### src/rtl/seg7_reader.sv
// seg7_reader
//
// Watches an active-low seven-segment bus and recovers the hex digit being
// shown. It is the inverse of the 4-bit-to-seven-segment display decoders and
// sits on the loopback path beside the display drivers, so a checker can
// confirm what the HEX display really shows.
//
// A new pattern must hold for STABLE_CYCLES consecutive edges before it is
// accepted. Each accepted pattern that differs from the previously accepted
// one produces exactly one event. Events land in a one-entry valid/ready
// output register. An event that arrives while that register is full and not
// being consumed is dropped, and the sticky overrun flag is set.
//
// Parameters
//   STABLE_CYCLES  edges a pattern must hold before acceptance (2..255)
//
// Ports
//   clk        rising-edge clock, the only clock
//   reset      synchronous, active-high reset
//   seg_n      segment bus, active-low, seg_n[0]=a ... seg_n[6]=g
//   out_ready  consumer accepts the output this cycle
//   out_valid  output register holds an unconsumed event
//   out_code   decoded hex digit, 0 for blank or unknown patterns
//   out_blank  event is the all-off pattern 7'h7F
//   out_err    event pattern is not a known glyph
//   overrun    sticky, an event was dropped because the output was full
//
// All outputs come straight from flops. There is no combinational path from
// seg_n to any output.

module seg7_reader #(
  parameter int STABLE_CYCLES = 4
) (
  input  logic       clk,
  input  logic       reset,
  input  logic [6:0] seg_n,
  input  logic       out_ready,
  output logic       out_valid,
  output logic [3:0] out_code,
  output logic       out_blank,
  output logic       out_err,
  output logic       overrun
);

  localparam int CW = $clog2(STABLE_CYCLES + 1);

  // The event fires on the edge where cnt already shows STABLE_CYCLES-1
  // matching samples and the current sample is the last one needed.
  localparam logic [CW-1:0] CNT_FIRE = CW'(STABLE_CYCLES - 1);
  localparam logic [CW-1:0] CNT_SAT  = CW'(STABLE_CYCLES);
  localparam logic [CW-1:0] CNT_ONE  = CW'(1);

  localparam logic [6:0] SEG_BLANK = 7'h7F;

  logic [6:0]    cand;
  logic [CW-1:0] cnt;
  logic [6:0]    last;

  logic [3:0]    dec_code;
  logic          dec_blank;
  logic          dec_err;
  logic          event_fire;

  // Glyph lookup for the pattern currently on the bus. It only feeds the
  // output register, so it never reaches an output port combinationally.
  always_comb begin
    dec_code  = 4'h0;
    dec_blank = 1'b0;
    dec_err   = 1'b0;
    case (seg_n)
      7'h40:   dec_code = 4'h0;
      7'h79:   dec_code = 4'h1;
      7'h24:   dec_code = 4'h2;
      7'h30:   dec_code = 4'h3;
      7'h19:   dec_code = 4'h4;
      7'h12:   dec_code = 4'h5;
      7'h02:   dec_code = 4'h6;
      7'h78:   dec_code = 4'h7;
      7'h00:   dec_code = 4'h8;
      7'h10:   dec_code = 4'h9;
      7'h08:   dec_code = 4'hA;
      7'h03:   dec_code = 4'hB;
      7'h46:   dec_code = 4'hC;
      7'h21:   dec_code = 4'hD;
      7'h06:   dec_code = 4'hE;
      7'h0E:   dec_code = 4'hF;
      7'h7F:   dec_blank = 1'b1;
      default: dec_err   = 1'b1;
    endcase
  end

  // Comparing against last means a held pattern fires once. Because cnt
  // saturates at STABLE_CYCLES, it passes through CNT_FIRE only once per
  // candidate.
  assign event_fire = (seg_n == cand) && (cnt == CNT_FIRE) && (seg_n != last);

  // Settle filter, last-accepted tracking and the output register.
  // Reset starts with cand and last set to blank, so a blank display after
  // reset never produces an event.
  always_ff @(posedge clk) begin
    if (reset) begin
      cand      <= SEG_BLANK;
      cnt       <= '0;
      last      <= SEG_BLANK;
      out_valid <= 1'b0;
      out_code  <= 4'h0;
      out_blank <= 1'b0;
      out_err   <= 1'b0;
      overrun   <= 1'b0;
    end else begin
      if (seg_n != cand) begin
        cand <= seg_n;
        cnt  <= CNT_ONE;
      end else if (cnt < CNT_SAT) begin
        cnt <= cnt + CNT_ONE;
      end

      if (event_fire) begin
        last <= seg_n;
      end

      // Priority: load (which also covers consume-and-load on the same edge),
      // then drop with overrun, then plain consume.
      if (event_fire && (!out_valid || out_ready)) begin
        out_valid <= 1'b1;
        out_code  <= dec_code;
        out_blank <= dec_blank;
        out_err   <= dec_err;
      end else if (event_fire) begin
        overrun <= 1'b1;
      end else if (out_valid && out_ready) begin
        out_valid <= 1'b0;
      end
    end
  end

endmodule

### config.mk
export PLATFORM = asap7
export DESIGN_NAME = seg7_reader
export DESIGN_NICKNAME = d
export VERILOG_FILES = /design/src/rtl/seg7_reader.sv
export SDC_FILE = /design/constraint.sdc
export NUM_CORES = 1
export LEC_CHECK = 0
export BUFFER_PORTS_ARGS = -buffer_cell BUFx2_ASAP7_75t_R
export CAP_MARGIN = 0
export CELL_PAD_IN_SITES_DETAIL_PLACEMENT = 1
export CELL_PAD_IN_SITES_GLOBAL_PLACEMENT = 2
export CORE_MARGIN = 1
export CORE_UTILIZATION = 41
export CORNER = TC
export DETAILED_ROUTE_END_ITERATION = 8
export PLACE_DENSITY = 0.91
export SLEW_MARGIN = 5
export SYNTH_ARGS = -nofsm -noshare
export SYNTH_HDL_FRONTEND = slang
export SYNTH_SLANG_ARGS = --single-unit
### constraint.sdc
# times in ps, capacitances in fF
create_clock -name clk -period 497 [get_ports clk]
set_input_delay 74.55 -clock clk [delete_from_list [all_inputs] [get_ports clk]]
set_output_delay 74.55 -clock clk [all_outputs]
set_load 0.5 [all_outputs]
# Yosys cells after proc, flatten, opt, wreduce, memory -nomap -nowiden

Index checks and enable logic that the tools add are counted.

Register bits: 25
Output and inout bits: 8

Equality and inequality tests: 21
Add/subtract/negate cells: 1
Magnitude comparators: 1
Reduce and logical (&&, ||, !) cells: 13
Bitwise operators: 1
Multiplexer cells: 8

Operators with widths:

| operator                                       | count |
|---|---|
| one-hot mux 4 bit (15 select lines)            | 1 |
| == test 7 bit (second input constant)          | 5 |
| == test 7 x 5 -> 1 bit (second input constant) | 3 |
| == test 7 x 6 -> 1 bit (second input constant) | 3 |
| OR reduction 17 bit                            | 1 |
| == test 7 x 2 -> 1 bit (second input constant) | 2 |
| == test 7 x 4 -> 1 bit (second input constant) | 2 |
| != test 7 bit                                  | 2 |
| == test 7 x 3 -> 1 bit (second input constant) | 1 |
| == test 7 bit                                  | 1 |
| zero test 7 bit                                | 1 |
| 2-to-1 mux 1 bit                               | 7 |
| logical AND 1 bit                              | 4 |
| AND reduction 2 bit                            | 2 |
| nonzero test 2 bit                             | 2 |
| adder 3 x 1 -> 3 bit (second input constant)   | 1 |
| == test 3 x 2 -> 1 bit (second input constant) | 1 |
| < comparator 3 bit (second input constant)     | 1 |
| != test 2 x 1 -> 1 bit (second input constant) | 1 |
| OR reduction 2 bit                             | 1 |
| zero test 1 bit                                | 1 |
| logical OR 1 bit                               | 1 |
| NOT 1 bit                                      | 1 |

# Longest topological paths before layout

Gate-level depths: netlist of run 1.

Depth after elaboration: 6
Depth in mapped cells: 8

# Least setup slack after synthesis of run 1

No wires, ideal clock.

Path kind: in2reg
From: input seg_n[3]
To: register overrun
Arrival: 287.3 ps
Setup time: 7.6 ps
Buffers on the path: 0
Required time: 489.4 ps
Setup slack: 202.2 ps
Stages on the path: 6
Path through: XNOR2x2 > OR4x1 > OR4x1 > NAND3x1 > OA21x2 > NOR2x2

Cells in the longest elaborated chain, start to end: 6
Elaborated cells between the ends (all ways): 7

RTL lines:

| element                                  | RTL line | source |
|---|---|---|
| from (decl)                              | 36       | `input logic [6:0] seg_n,` |
| == test 7 bit                            | 95       | `assign event_fire = (seg_n == cand) && (cnt == CNT_FIRE) && (seg_n != last);` |
| logical AND 1 bit                        | 95       |  |
| logical AND 1 bit (*)                    | 95       |  |
| logical AND 1 bit                        | 124      | `if (event_fire && (!out_valid \|\| out_ready)) begin` |
| NOT 1 bit (no source line)               | -        |  |
| AND reduction 2 bit (no source line) (*) | -        |  |
| to (signal assigned)                     | 109      | `overrun <= 1'b0;` |
| to (signal assigned)                     | 130      | `overrun <= 1'b1;` |
| to (decl)                                | 42       | `output logic overrun` |

Mark *: on every way between the ends. The rest lies on a longest branch, timed or not.
A chain may end at the register's enable or synchronous reset.

# Worst setup path after layout of run 1

From: register last[3]
To: register overrun

Cells in the longest elaborated chain, start to end: 5

RTL lines:

| element                                  | RTL line | source |
|---|---|---|
| from (decl)                              | 57       | `logic [6:0] last;` |
| from (signal assigned)                   | 119      | `last <= seg_n;` |
| != test 7 bit (*)                        | 95       |  |
| logical AND 1 bit (*)                    | 95       |  |
| logical AND 1 bit                        | 124      |  |
| NOT 1 bit (no source line)               | -        |  |
| AND reduction 2 bit (no source line) (*) | -        |  |

Marks and branches as above.

==> results_dict.tcl, run 1 <==
set metrics [dict create \
    drtIter0Drc 18 \
    drc_errors 0 \
    fin_nets 191 \
    num_vias 1502 \
    crit_slowest_cell "DFFHQNx1" \
    leakage_nw 19.96 \
    path_clk_slew_ps 40 \
    clkPwrFrac_pct 24.9 \
    grt_pass1_wl_um 698 \
    cp-start-kind "flip-flop" \
    cts_tree "done" \
    p_seq_share_pct 59.2 \
    synthesis.area_um2 21.93 \
    grt_pass1_vias 1503 \
    ioPinCount 18 \
    setup_viol 0 \
    synth-main-ff-cell "DFFHQNx1" \
    gr-total-overflow 0 \
    min_period_ps 299.3 \
    gp_congestion 0.4993 \
    pre_cts_ws_ps 143.1 \
    p_switching_w 0.00002634 \
    grt_max_degree 26 \
    antenna_left 0 \
    syn_nets 181 \
    synth_cells 171 \
    place_hpwl_um 311.8 \
    wire_per_inst_um 1.836 \
    postCtsSetupBuffers 0 \
    worstPathMaxFanout 9 \
    yosysTopAreaCell "DFFHQNx1" \
    cpLargestDelayFamily "simple AND/OR/NAND/NOR gates" \
    period_share_pct 60.23 \
    track_usage_pct 6.270 \
    design_area_um2 23.84 \
    yosysWarnings 1 \
    peakVddDrop_mv 0.8333 \
    ys_seq_area_share_pct 33.24 \
    critPathBufInv 0 \
    die-area_um2 86.73 \
    cap_violations 0 \
    row_count 26 \
    cp_data_arrival_time_ps 350 \
    yosys.area.top_type_share_pct 33.24 \
    hold_path.class "reg -> reg" \
    cp_common_cell "OR4x1" \
    cellPowerDensity_nw_per_um2 4251 \
    skew_ps 4.467 \
    drive_above_1_share_pct 30.00 \
    die_y_um 9.313 \
    io_buffers 17 \
    wl_um 426 \
    numCtsBuffers 3 \
    htreeDepth 1 \
    fin_ws_ps 197.7 \
    clockBufferDepth 2 \
    tightest_slew_ps 116.1 \
    rsz0062_at_grt "false" \
    core_um2 50.80 \
    synth.avg_cell_area_um2 0.1282 \
    ys_types 29 \
    status "complete, no violations" \
    die_width_um 9.313 \
    insertion_delay_ps 49 \
    synthTopCellsByArea "DFFHQNx1, NAND2x1, XOR2x2" \
    root_buffer "BUFx2" \
    power.total_w 0.0001013 \
    cp.required_ps 547 \
    internal_power_w 0.00007497 \
    vias_per_cell 6.474 \
    fmax_ghz 3.341 \
    switching_share_pct 26.00 \
    finalHoldViolCount 0 \
    pwr-share-comb_pct 16.0 \
    tns_ps 0 \
    worstSetupPathType "reg -> reg" \
    n_antenna_cell 0 \
    synthToLayoutAreaGrowth_pct 8.712 \
    slew_viol_final 0 \
    async_flop_share_pct 0 \
    cpPeakStageDelay_ps 66 \
    initial_core_util_pct 43.17 \
    synth_seq_cells 25 \
    cp-end-kind "flip-flop" \
    clock_sinks 25 \
    dpl_cell_area_um2 23.55 \
    cts_hold_buf 0 \
    path_cells "XNOR2x2, OR4x1, OR4x1, NAND3x1, OA21x2, NOR2x2" \
    cts_resized 0 \
    dr.pass1.iters 2 \
    relSlewSlack_pct 63.73 \
]
[layout make-up]
| type | count | area, um2 |
|---|---|---|
| Fill cell | 349 | 26.96 |
| Multi-Input combinational cell | 116 | 12.71 |
| Clock buffer | 4 | 0.2916 |
| Timing Repair Buffer | 17 | 1.239 |
| Tap cell | 52 | 1.516 |
| Sequential cell | 25 | 7.290 |
| Inverter | 18 | 0.7873 |
[layout by cell type (no fill, tap or decap), drive strengths merged, types with 5 or more instances in the layout]
| master | n |
|---|---|
| AND3 | 7 |
| AND4 | 10 |
| AO21 | 13 |
| BUF | 21 |
| DFFHQN | 25 |
| INV | 18 |
| NAND2 | 17 |
| NOR2 | 5 |
| OR2 | 10 |
| OR3 | 9 |
| OR4 | 10 |
| XNOR2 | 8 |
| XOR2 | 9 |
[through the flow]
| stage | std cells | hold slack, ps | util, % |
|---|---|---|---|
| 6_report | 232 | 57.82 | 46.93 |
| 5_1_grt | 232 | 58.14 | 46.93 |
| 4_1_cts | 232 | 58.24 | 46.93 |
| 3_3_place_gp | 228 | 58.73 | 46.35 |
| 3_5_place_dp | 228 | 58.46 | 46.35 |
| 2_1_floorplan | 171 | 56.49 | - |
[worst paths after layout]
path / from / endpoint / slack, ps / cells after the start
worst max-delay path: last[3] / overrun / 198 / 6
worst min-delay path: out_code[0] / out_code[0] / 58 / 1
worst max register to register: last[3] / overrun / 198 / 6
worst min register to register: out_code[0] / out_code[0] / 58 / 1
[routing by layer]
layer	global-route usage [%]	up-vias	wire [um]
M1	-	598	-
M2	13.81	821	169
M5	2.741	0	18
M7	0	-	0
M3	13.07	65	216
M6	0	0	0
M4	0.7501	18	22
[power by group through the flow]
stage	Sequential, W	Clock (W)	Combinational (W)
floorplan	0.0000626	0	0.0000139
global placement	0.0000626	0	0.0000159
detailed placement	0.0000626	0	0.0000161
CTS	0.0000600	0.0000258	0.0000161
global route	0.0000600	0.0000272	0.0000168
finish	0.0000600	0.0000252	0.0000162
[state kept, by name, indices dropped and copies added (netlist names)]
register / cells
cand: 7
out_valid: 1
last: 7
out_err: 1
overrun: 1
cnt: 3
out_code: 4
out_blank: 1
[synthesized netlist by cell type (2+ instances only)]
library cell	number
INVx1	18
XNOR2x2	6
AND3x1	6
XNOR2x1	2
BUFx2	10
AO21x1	13
AOI21x1	2
OR5x1	4
OR4x1	10
DFFHQNx1	25
OR3x1	9
NAND2x1	16
NOR2x1	4
AOI211x1	4
AND4x1	9
OR2x2	10
XOR2x2	8
OA21x2	4
[logic make-up after synthesis]
group,after synthesis,share of synthesized area (%)
buffers and inverters,30,8.777
and+or+nand+nor,74,32.98
DFF,25,33.24
xor gates and xnor gates,17,12.63
AOI/OAI and AO/OA,25,12.37
Note: power is estimated with default switching activity, not from simulation.
==> run 2: changes to the inputs <==
--- a/config.mk
+++ b/config.mk
@@ -10,10 +10,10 @@
 export CELL_PAD_IN_SITES_DETAIL_PLACEMENT = 1
 export CELL_PAD_IN_SITES_GLOBAL_PLACEMENT = 2
 export CORE_MARGIN = 1
-export CORE_UTILIZATION = 41
+export CORE_UTILIZATION = 35
 export CORNER = TC
 export DETAILED_ROUTE_END_ITERATION = 8
-export PLACE_DENSITY = 0.91
+export PLACE_DENSITY = 0.84
 export SLEW_MARGIN = 5
 export SYNTH_ARGS = -nofsm -noshare
 export SYNTH_HDL_FRONTEND = slang
==> constraint.sdc (replaced) <==
# times in ps, capacitances in fF
create_clock -name clk -period 270 [get_ports clk]
set_input_delay 40.5 -clock clk [delete_from_list [all_inputs] [get_ports clk]]
set_output_delay 40.5 -clock clk [all_outputs]
set_load 0.5 [all_outputs]
==> results_dict.tcl, run 2 (synthesized netlist as in run 1, its figures left out) <==
set metrics [dict create \
    status "complete, but fails checks" \
    violations "negative setup slack" \
    clkPwrFrac_pct 24.4 \
    antenna_left 0 \
    cap_violations 0 \
    switching_share_pct 26.41 \
    n_antenna_cell 0 \
    clockBufferDepth 2 \
    drive_above_1_share_pct 43.66 \
    reg2reg_slack_ps -9 \
    die_width_um 9.915 \
    cp-start-kind "flip-flop" \
    cp.required_ps 325 \
    ioPinCount 18 \
    dr.pass1.iters 4 \
    cellPowerDensity_nw_per_um2 7069 \
    core_um2 61.73 \
    io_buffers 17 \
    worst_r2r_endpoint "last[0]" \
    internal_power_w 0.0001437 \
    pwr-share-comb_pct 19.1 \
    root_buffer "BUFx2" \
    fmax_ghz 3.581 \
    worstPathMaxFanout 5 \
    place_hpwl_um 374.7 \
    cpLargestDelayFamily "simple AND/OR/NAND/NOR gates" \
    peakVddDrop_mv 1.652 \
    gp_congestion 0.5188 \
    rsz0062_at_grt "true" \
    insertion_delay_ps 50 \
    final_common_cell "BUFx3" \
    clock_sinks 25 \
    num_vias 1622 \
    cpPeakStageDelay_ps 64 \
    path_cells "XNOR2x2, OR4x1, OR4x1, BUFx3, NAND3x2, BUFx6f, NAND2x2, AO21x1" \
    whs_ps 20.54 \
    cts_tree "done" \
    r2r-start "last[3]" \
    numCtsBuffers 3 \
    path_clk_slew_ps 42 \
    p_seq_share_pct 56.5 \
    tightest_slew_ps 58.93 \
    cp-end-kind "flip-flop" \
    setup_viol 13 \
    fin_nets 224 \
    period_share_pct 103.4 \
    cp_common_cell "OR4x1" \
    drtIter0Drc 23 \
    wire_per_inst_um 1.738 \
    fin_ws_ps -9.255 \
    crit_slowest_cell "DFFHQNx1" \
    skew_ps 4.219 \
    grt_pass1_vias 1671 \
    track_usage_pct 6.080 \
    critPathBufInv 2 \
    worstHoldPathCells 2 \
    vias_per_cell 5.985 \
    top_regs "cand (7), last (7), out_code (4)" \
    worstHoldStart "reset" \
    die-area_um2 98.31 \
    cp_data_arrival_time_ps 334 \
    htreeDepth 1 \
    slew_viol_final 0 \
    min_to "cand[5]" \
    final_cell_mix "BUFx3, DFFHQNx1, BUFx2" \
    relSlewSlack_pct 81.58 \
    grt_pass1_wl_um 763 \
    finalHoldViolCount 0 \
    initial_core_util_pct 35.52 \
    hold_path.class "in -> reg" \
    min_period_ps 279.3 \
    die_y_um 9.915 \
    row_count 29 \
    utilization_pct 44.76 \
    wl_um 471 \
    drc_errors 0 \
    r2r_cells 8 \
    leakage_nw 26.10 \
    fill_cells 404 \
    worstSetupPathType "reg -> reg" \
    gr-total-overflow 0 \
    synthToLayoutAreaGrowth_pct 26.00 \
    p_switching_w 0.00005158 \
    grt_max_degree 18 \
]
## run 2: cell count changes in the layout (fill, tap and decap cells not counted)
cell	before	now
AND3x2	0	1
BUFx12f	0	1
BUFx3	0	29
BUFx6f	0	2
NAND2x1	16	11
NAND2x2	1	6
NAND3x1	1	0
NAND3x2	0	1
## run 2: layout make-up
type                            count  area, um2  share of cell area [%]
Clock buffer                        4     0.2916                   1.055
Timing Repair Buffer               49      4.330                   15.67
Tap cell                           58      1.691                   6.121
Inverter                           18     0.7873                   2.850
Multi-Input combinational cell    117      13.24                   47.92
Sequential cell                    25      7.290                   26.39
## run 2: routing by layer
metal | vias to the layer above | share of wire [%] | wire (um) | global-route usage, %
M5 | 0 | 4.9 | 23 | 2.977
M4 | 22 | 4.5 | 21 | 0.7858
M2 | 877 | 38 | 179 | 12.36
M7 | - | 0 | 0 | 0
M1 | 664 | - | - | -
M6 | 0 | 0 | 0 | 0
M3 | 59 | 52 | 246 | 13.27
## run 2: timing repair
item                                    CTS  global route
gates cloned                              1             0
hold buffers                              0             0
endpoints found under the setup margin   10            14
hold endpoints to repair                  0             0
setup buffers                             2             0
pin swaps                                 3             4
gates resized for setup                   3             2
## run 2: power by group through the flow
| stage | logic, W | clock network, W | registers, W |
|---|---|---|---|
| after global routing | 0.0000390 | 0.0000506 | 0.000110 |
| after detailed placement | 0.0000372 | 0 | 0.000115 |
| after floorplan | 0.0000257 | 0 | 0.000115 |
| after global placement | 0.0000367 | 0 | 0.000115 |
| final | 0.0000374 | 0.0000476 | 0.000110 |
| after CTS | 0.0000375 | 0.0000477 | 0.000110 |
## run 2: stage by stage
stage	setup TNS [ps]	area [um2]	setup slack [ps]	instances	power (W)
5_1_grt	-149.8	27.63	-16.80	271	0.0002001
6_report	-76.52	27.63	-9.255	271	0.0001953
4_1_cts	-69.05	27.51	-8.646	271	0.0001955
3_3_place_gp	-105.6	26.64	-14.82	264	0.0001519
3_5_place_dp	-139.8	26.64	-16.34	264	0.0001524
2_1_floorplan	-50.00	22.05	-6.120	171	0.0001408
## run 2: worst max path at each step
| stage | slack, ps | end | depth (start not counted) | start |
|---|---|---|---|---|
| 6_report | -9 | last[0] | 8 | last[3] |
| 5_1_grt | -17 | last[4] | 7 | last[3] |
| 4_1_cts | -9 | last[3] | 7 | last[3] |
| 3_5_place_dp | -16 | last[3] | 8 | seg_n[3] |
| 3_3_place_gp | -15 | last[3] | 8 | seg_n[6] |
| 2_1_floorplan | -6 | overrun | 6 | last[3] |
==> run 3: changes to the inputs <==
--- a/config.mk
+++ b/config.mk
@@ -18,3 +18,4 @@
 export SYNTH_ARGS = -nofsm -noshare
 export SYNTH_HDL_FRONTEND = slang
 export SYNTH_SLANG_ARGS = --single-unit
+export TNS_END_PERCENT = 30
==> constraint.sdc (replaced) <==
# times in ps, capacitances in fF
create_clock -name clk -period 270 [get_ports clk]
set_input_delay 13.5 -clock clk [delete_from_list [all_inputs] [get_ports clk]]
set_output_delay 13.5 -clock clk [all_outputs]
set_load 0.5 [all_outputs]
==> results_dict.tcl, run 3 (synthesized netlist as in run 1, its figures left out) <==
set metrics [dict create \
    root_buffer "BUFx2" \
    wire_per_inst_um 1.623 \
    synthToLayoutAreaGrowth_pct 18.95 \
    cp.required_ps 311 \
    rsz0062_at_grt "true" \
    row_count 29 \
    cp-start-kind "flip-flop" \
    cpPeakStageDelay_ps 59 \
    numCtsBuffers 3 \
    fin_nets 213 \
    reg2reg_slack_ps -11 \
    pwr-share-comb_pct 16.4 \
    path_cells "XOR2x2, AND4x1, AND4x2, AND3x2, AND4x1, AO21x1" \
    peakVddDrop_mv 1.712 \
    core_um2 61.73 \
    cap_violations 0 \
    die-area_um2 98.31 \
    power.total_w 0.0002046 \
    dr.pass1.iters 3 \
    clock_sinks 25 \
    p_seq_share_pct 53.9 \
    internal_power_w 0.0001530 \
    crit_slowest_cell "DFFHQNx1" \
    status "complete, but fails checks" \
    cp_data_arrival_time_ps 322 \
    hold_path.class "in -> reg" \
    fill_cells 402 \
    drive_above_1_share_pct 37.62 \
    antenna_left 0 \
    violations "negative setup slack" \
    utilization_pct 42.25 \
    setup_viol 13 \
    cts_resized 0 \
    track_usage_pct 5.456 \
    grt_pass1_wl_um 705 \
    cellPowerDensity_nw_per_um2 7843 \
    r2r-start "cand[6]" \
    io_buffers 17 \
    register_area_um2 7.290 \
    place_hpwl_um 318 \
    cp-end-kind "flip-flop" \
    die_y_um 9.915 \
    num_vias 1557 \
    final_common_cell "DFFHQNx1" \
    worstHoldStart "seg_n[2]" \
    cp_common_cell "AND4x1" \
    worstPathMaxFanout 7 \
    clkPwrFrac_pct 29.7 \
    final_cell_mix "DFFHQNx1, BUFx2, INVx1" \
    gp_congestion 0.4878 \
    vias_per_cell 5.988 \
    clockBufferDepth 2 \
    cts_tree "done" \
    gr-total-overflow 0 \
    relSlewSlack_pct 79.31 \
    finalHoldViolCount 0 \
    die_width_um 9.915 \
    top_regs "cand (7), last (7), out_code (4)" \
    drtIter0Drc 25 \
    startpoint "cand[6]" \
    switching_share_pct 25.19 \
    initial_core_util_pct 35.52 \
    n_antenna_cell 0 \
    p_switching_w 0.00005153 \
    min_period_ps 280.9 \
    worstSetupPathType "reg -> reg" \
    fmax_ghz 3.560 \
    skew_ps 5.644 \
    multi_input_area_um2 12.82 \
    wl_um 422 \
    grt_pass1_vias 1549 \
    drc_errors 0 \
    slew_viol_final 0 \
    ioPinCount 18 \
    fin_ws_ps -10.87 \
    period_share_pct 104.0 \
    leakage_nw 23.36 \
    path_clk_slew_ps 41 \
    insertion_delay_ps 51 \
    htreeDepth 1 \
    tightest_slew_ps 66.22 \
    grt_max_degree 22 \
]
[run 3: power by group through the flow]
stage                     sequential [W]  clock (W)  combinational (W)
after floorplan                 0.000115          0          0.0000255
after global placement          0.000115          0          0.0000327
after detailed placement        0.000115          0          0.0000327
after CTS                       0.000110  0.0000607          0.0000337
after global routing            0.000110  0.0000644          0.0000353
final                           0.000110  0.0000607          0.0000336
[run 3: critical path: cells and delay by family, from the launching register on]
| family | cells | cell delay (ps) |
|---|---|---|
| flops | 1 | 59 |
| xor+xnor | 1 | 36 |
| compound gates | 1 | 18 |
| simple gates | 4 | 158 |
[run 3: routing by layer]
layer,vias up,GRT usage (%),wire [um]
M1,643,-,-
M2,836,12.67,176
M3,57,11.42,212
M4,19,0.6617,19
M5,2,1.553,14
M6,0,0,0
M7,-,0,0
[run 3: path summary, 6_finish.rpt]
path	end	depth (start not counted)
min reg2reg	out_code[2]	1
max reg2reg	out_blank	6
max	out_blank	6
min	cand[2]	2
[run 3: cell type report]
type                       count  area share, %
multi-input combinational    117          49.13
sequential                    25          27.95
timing repair buffer          38          11.79
tap                           58          6.484
inverter                      18          3.018
clock buffer                   4          1.621
[run 3: metrics by stage]
| step | cell area (um2) | worst slack [ps] | cells | hold WS, ps | TNS (ps) |
|---|---|---|---|---|---|
| final | 26.08 | -10.87 | 260 | 2.435 | -60.41 |
| after floorplan | 21.93 | -6.120 | 171 | 42.64 | -45.21 |
| after detailed placement | 25.18 | -15.78 | 250 | 51.80 | -71.88 |
| after CTS | 26.00 | -12.73 | 259 | 3.114 | -97.63 |
| after global placement | 25.18 | -8.852 | 250 | 52.11 | -17.60 |
| after global routing | 26.08 | -16.92 | 260 | 2.287 | -137.5 |
[run 3: repair_timing]
| action | in CTS | in global routing |
|---|---|---|
| hold buffers | 4 | 0 |
| gates cloned | 1 | 0 |
| pin swaps | 3 | 3 |
| hold endpoints to repair | 7 | 0 |
| setup endpoints to repair | 13 | 14 |
| setup buffers | 0 | 1 |
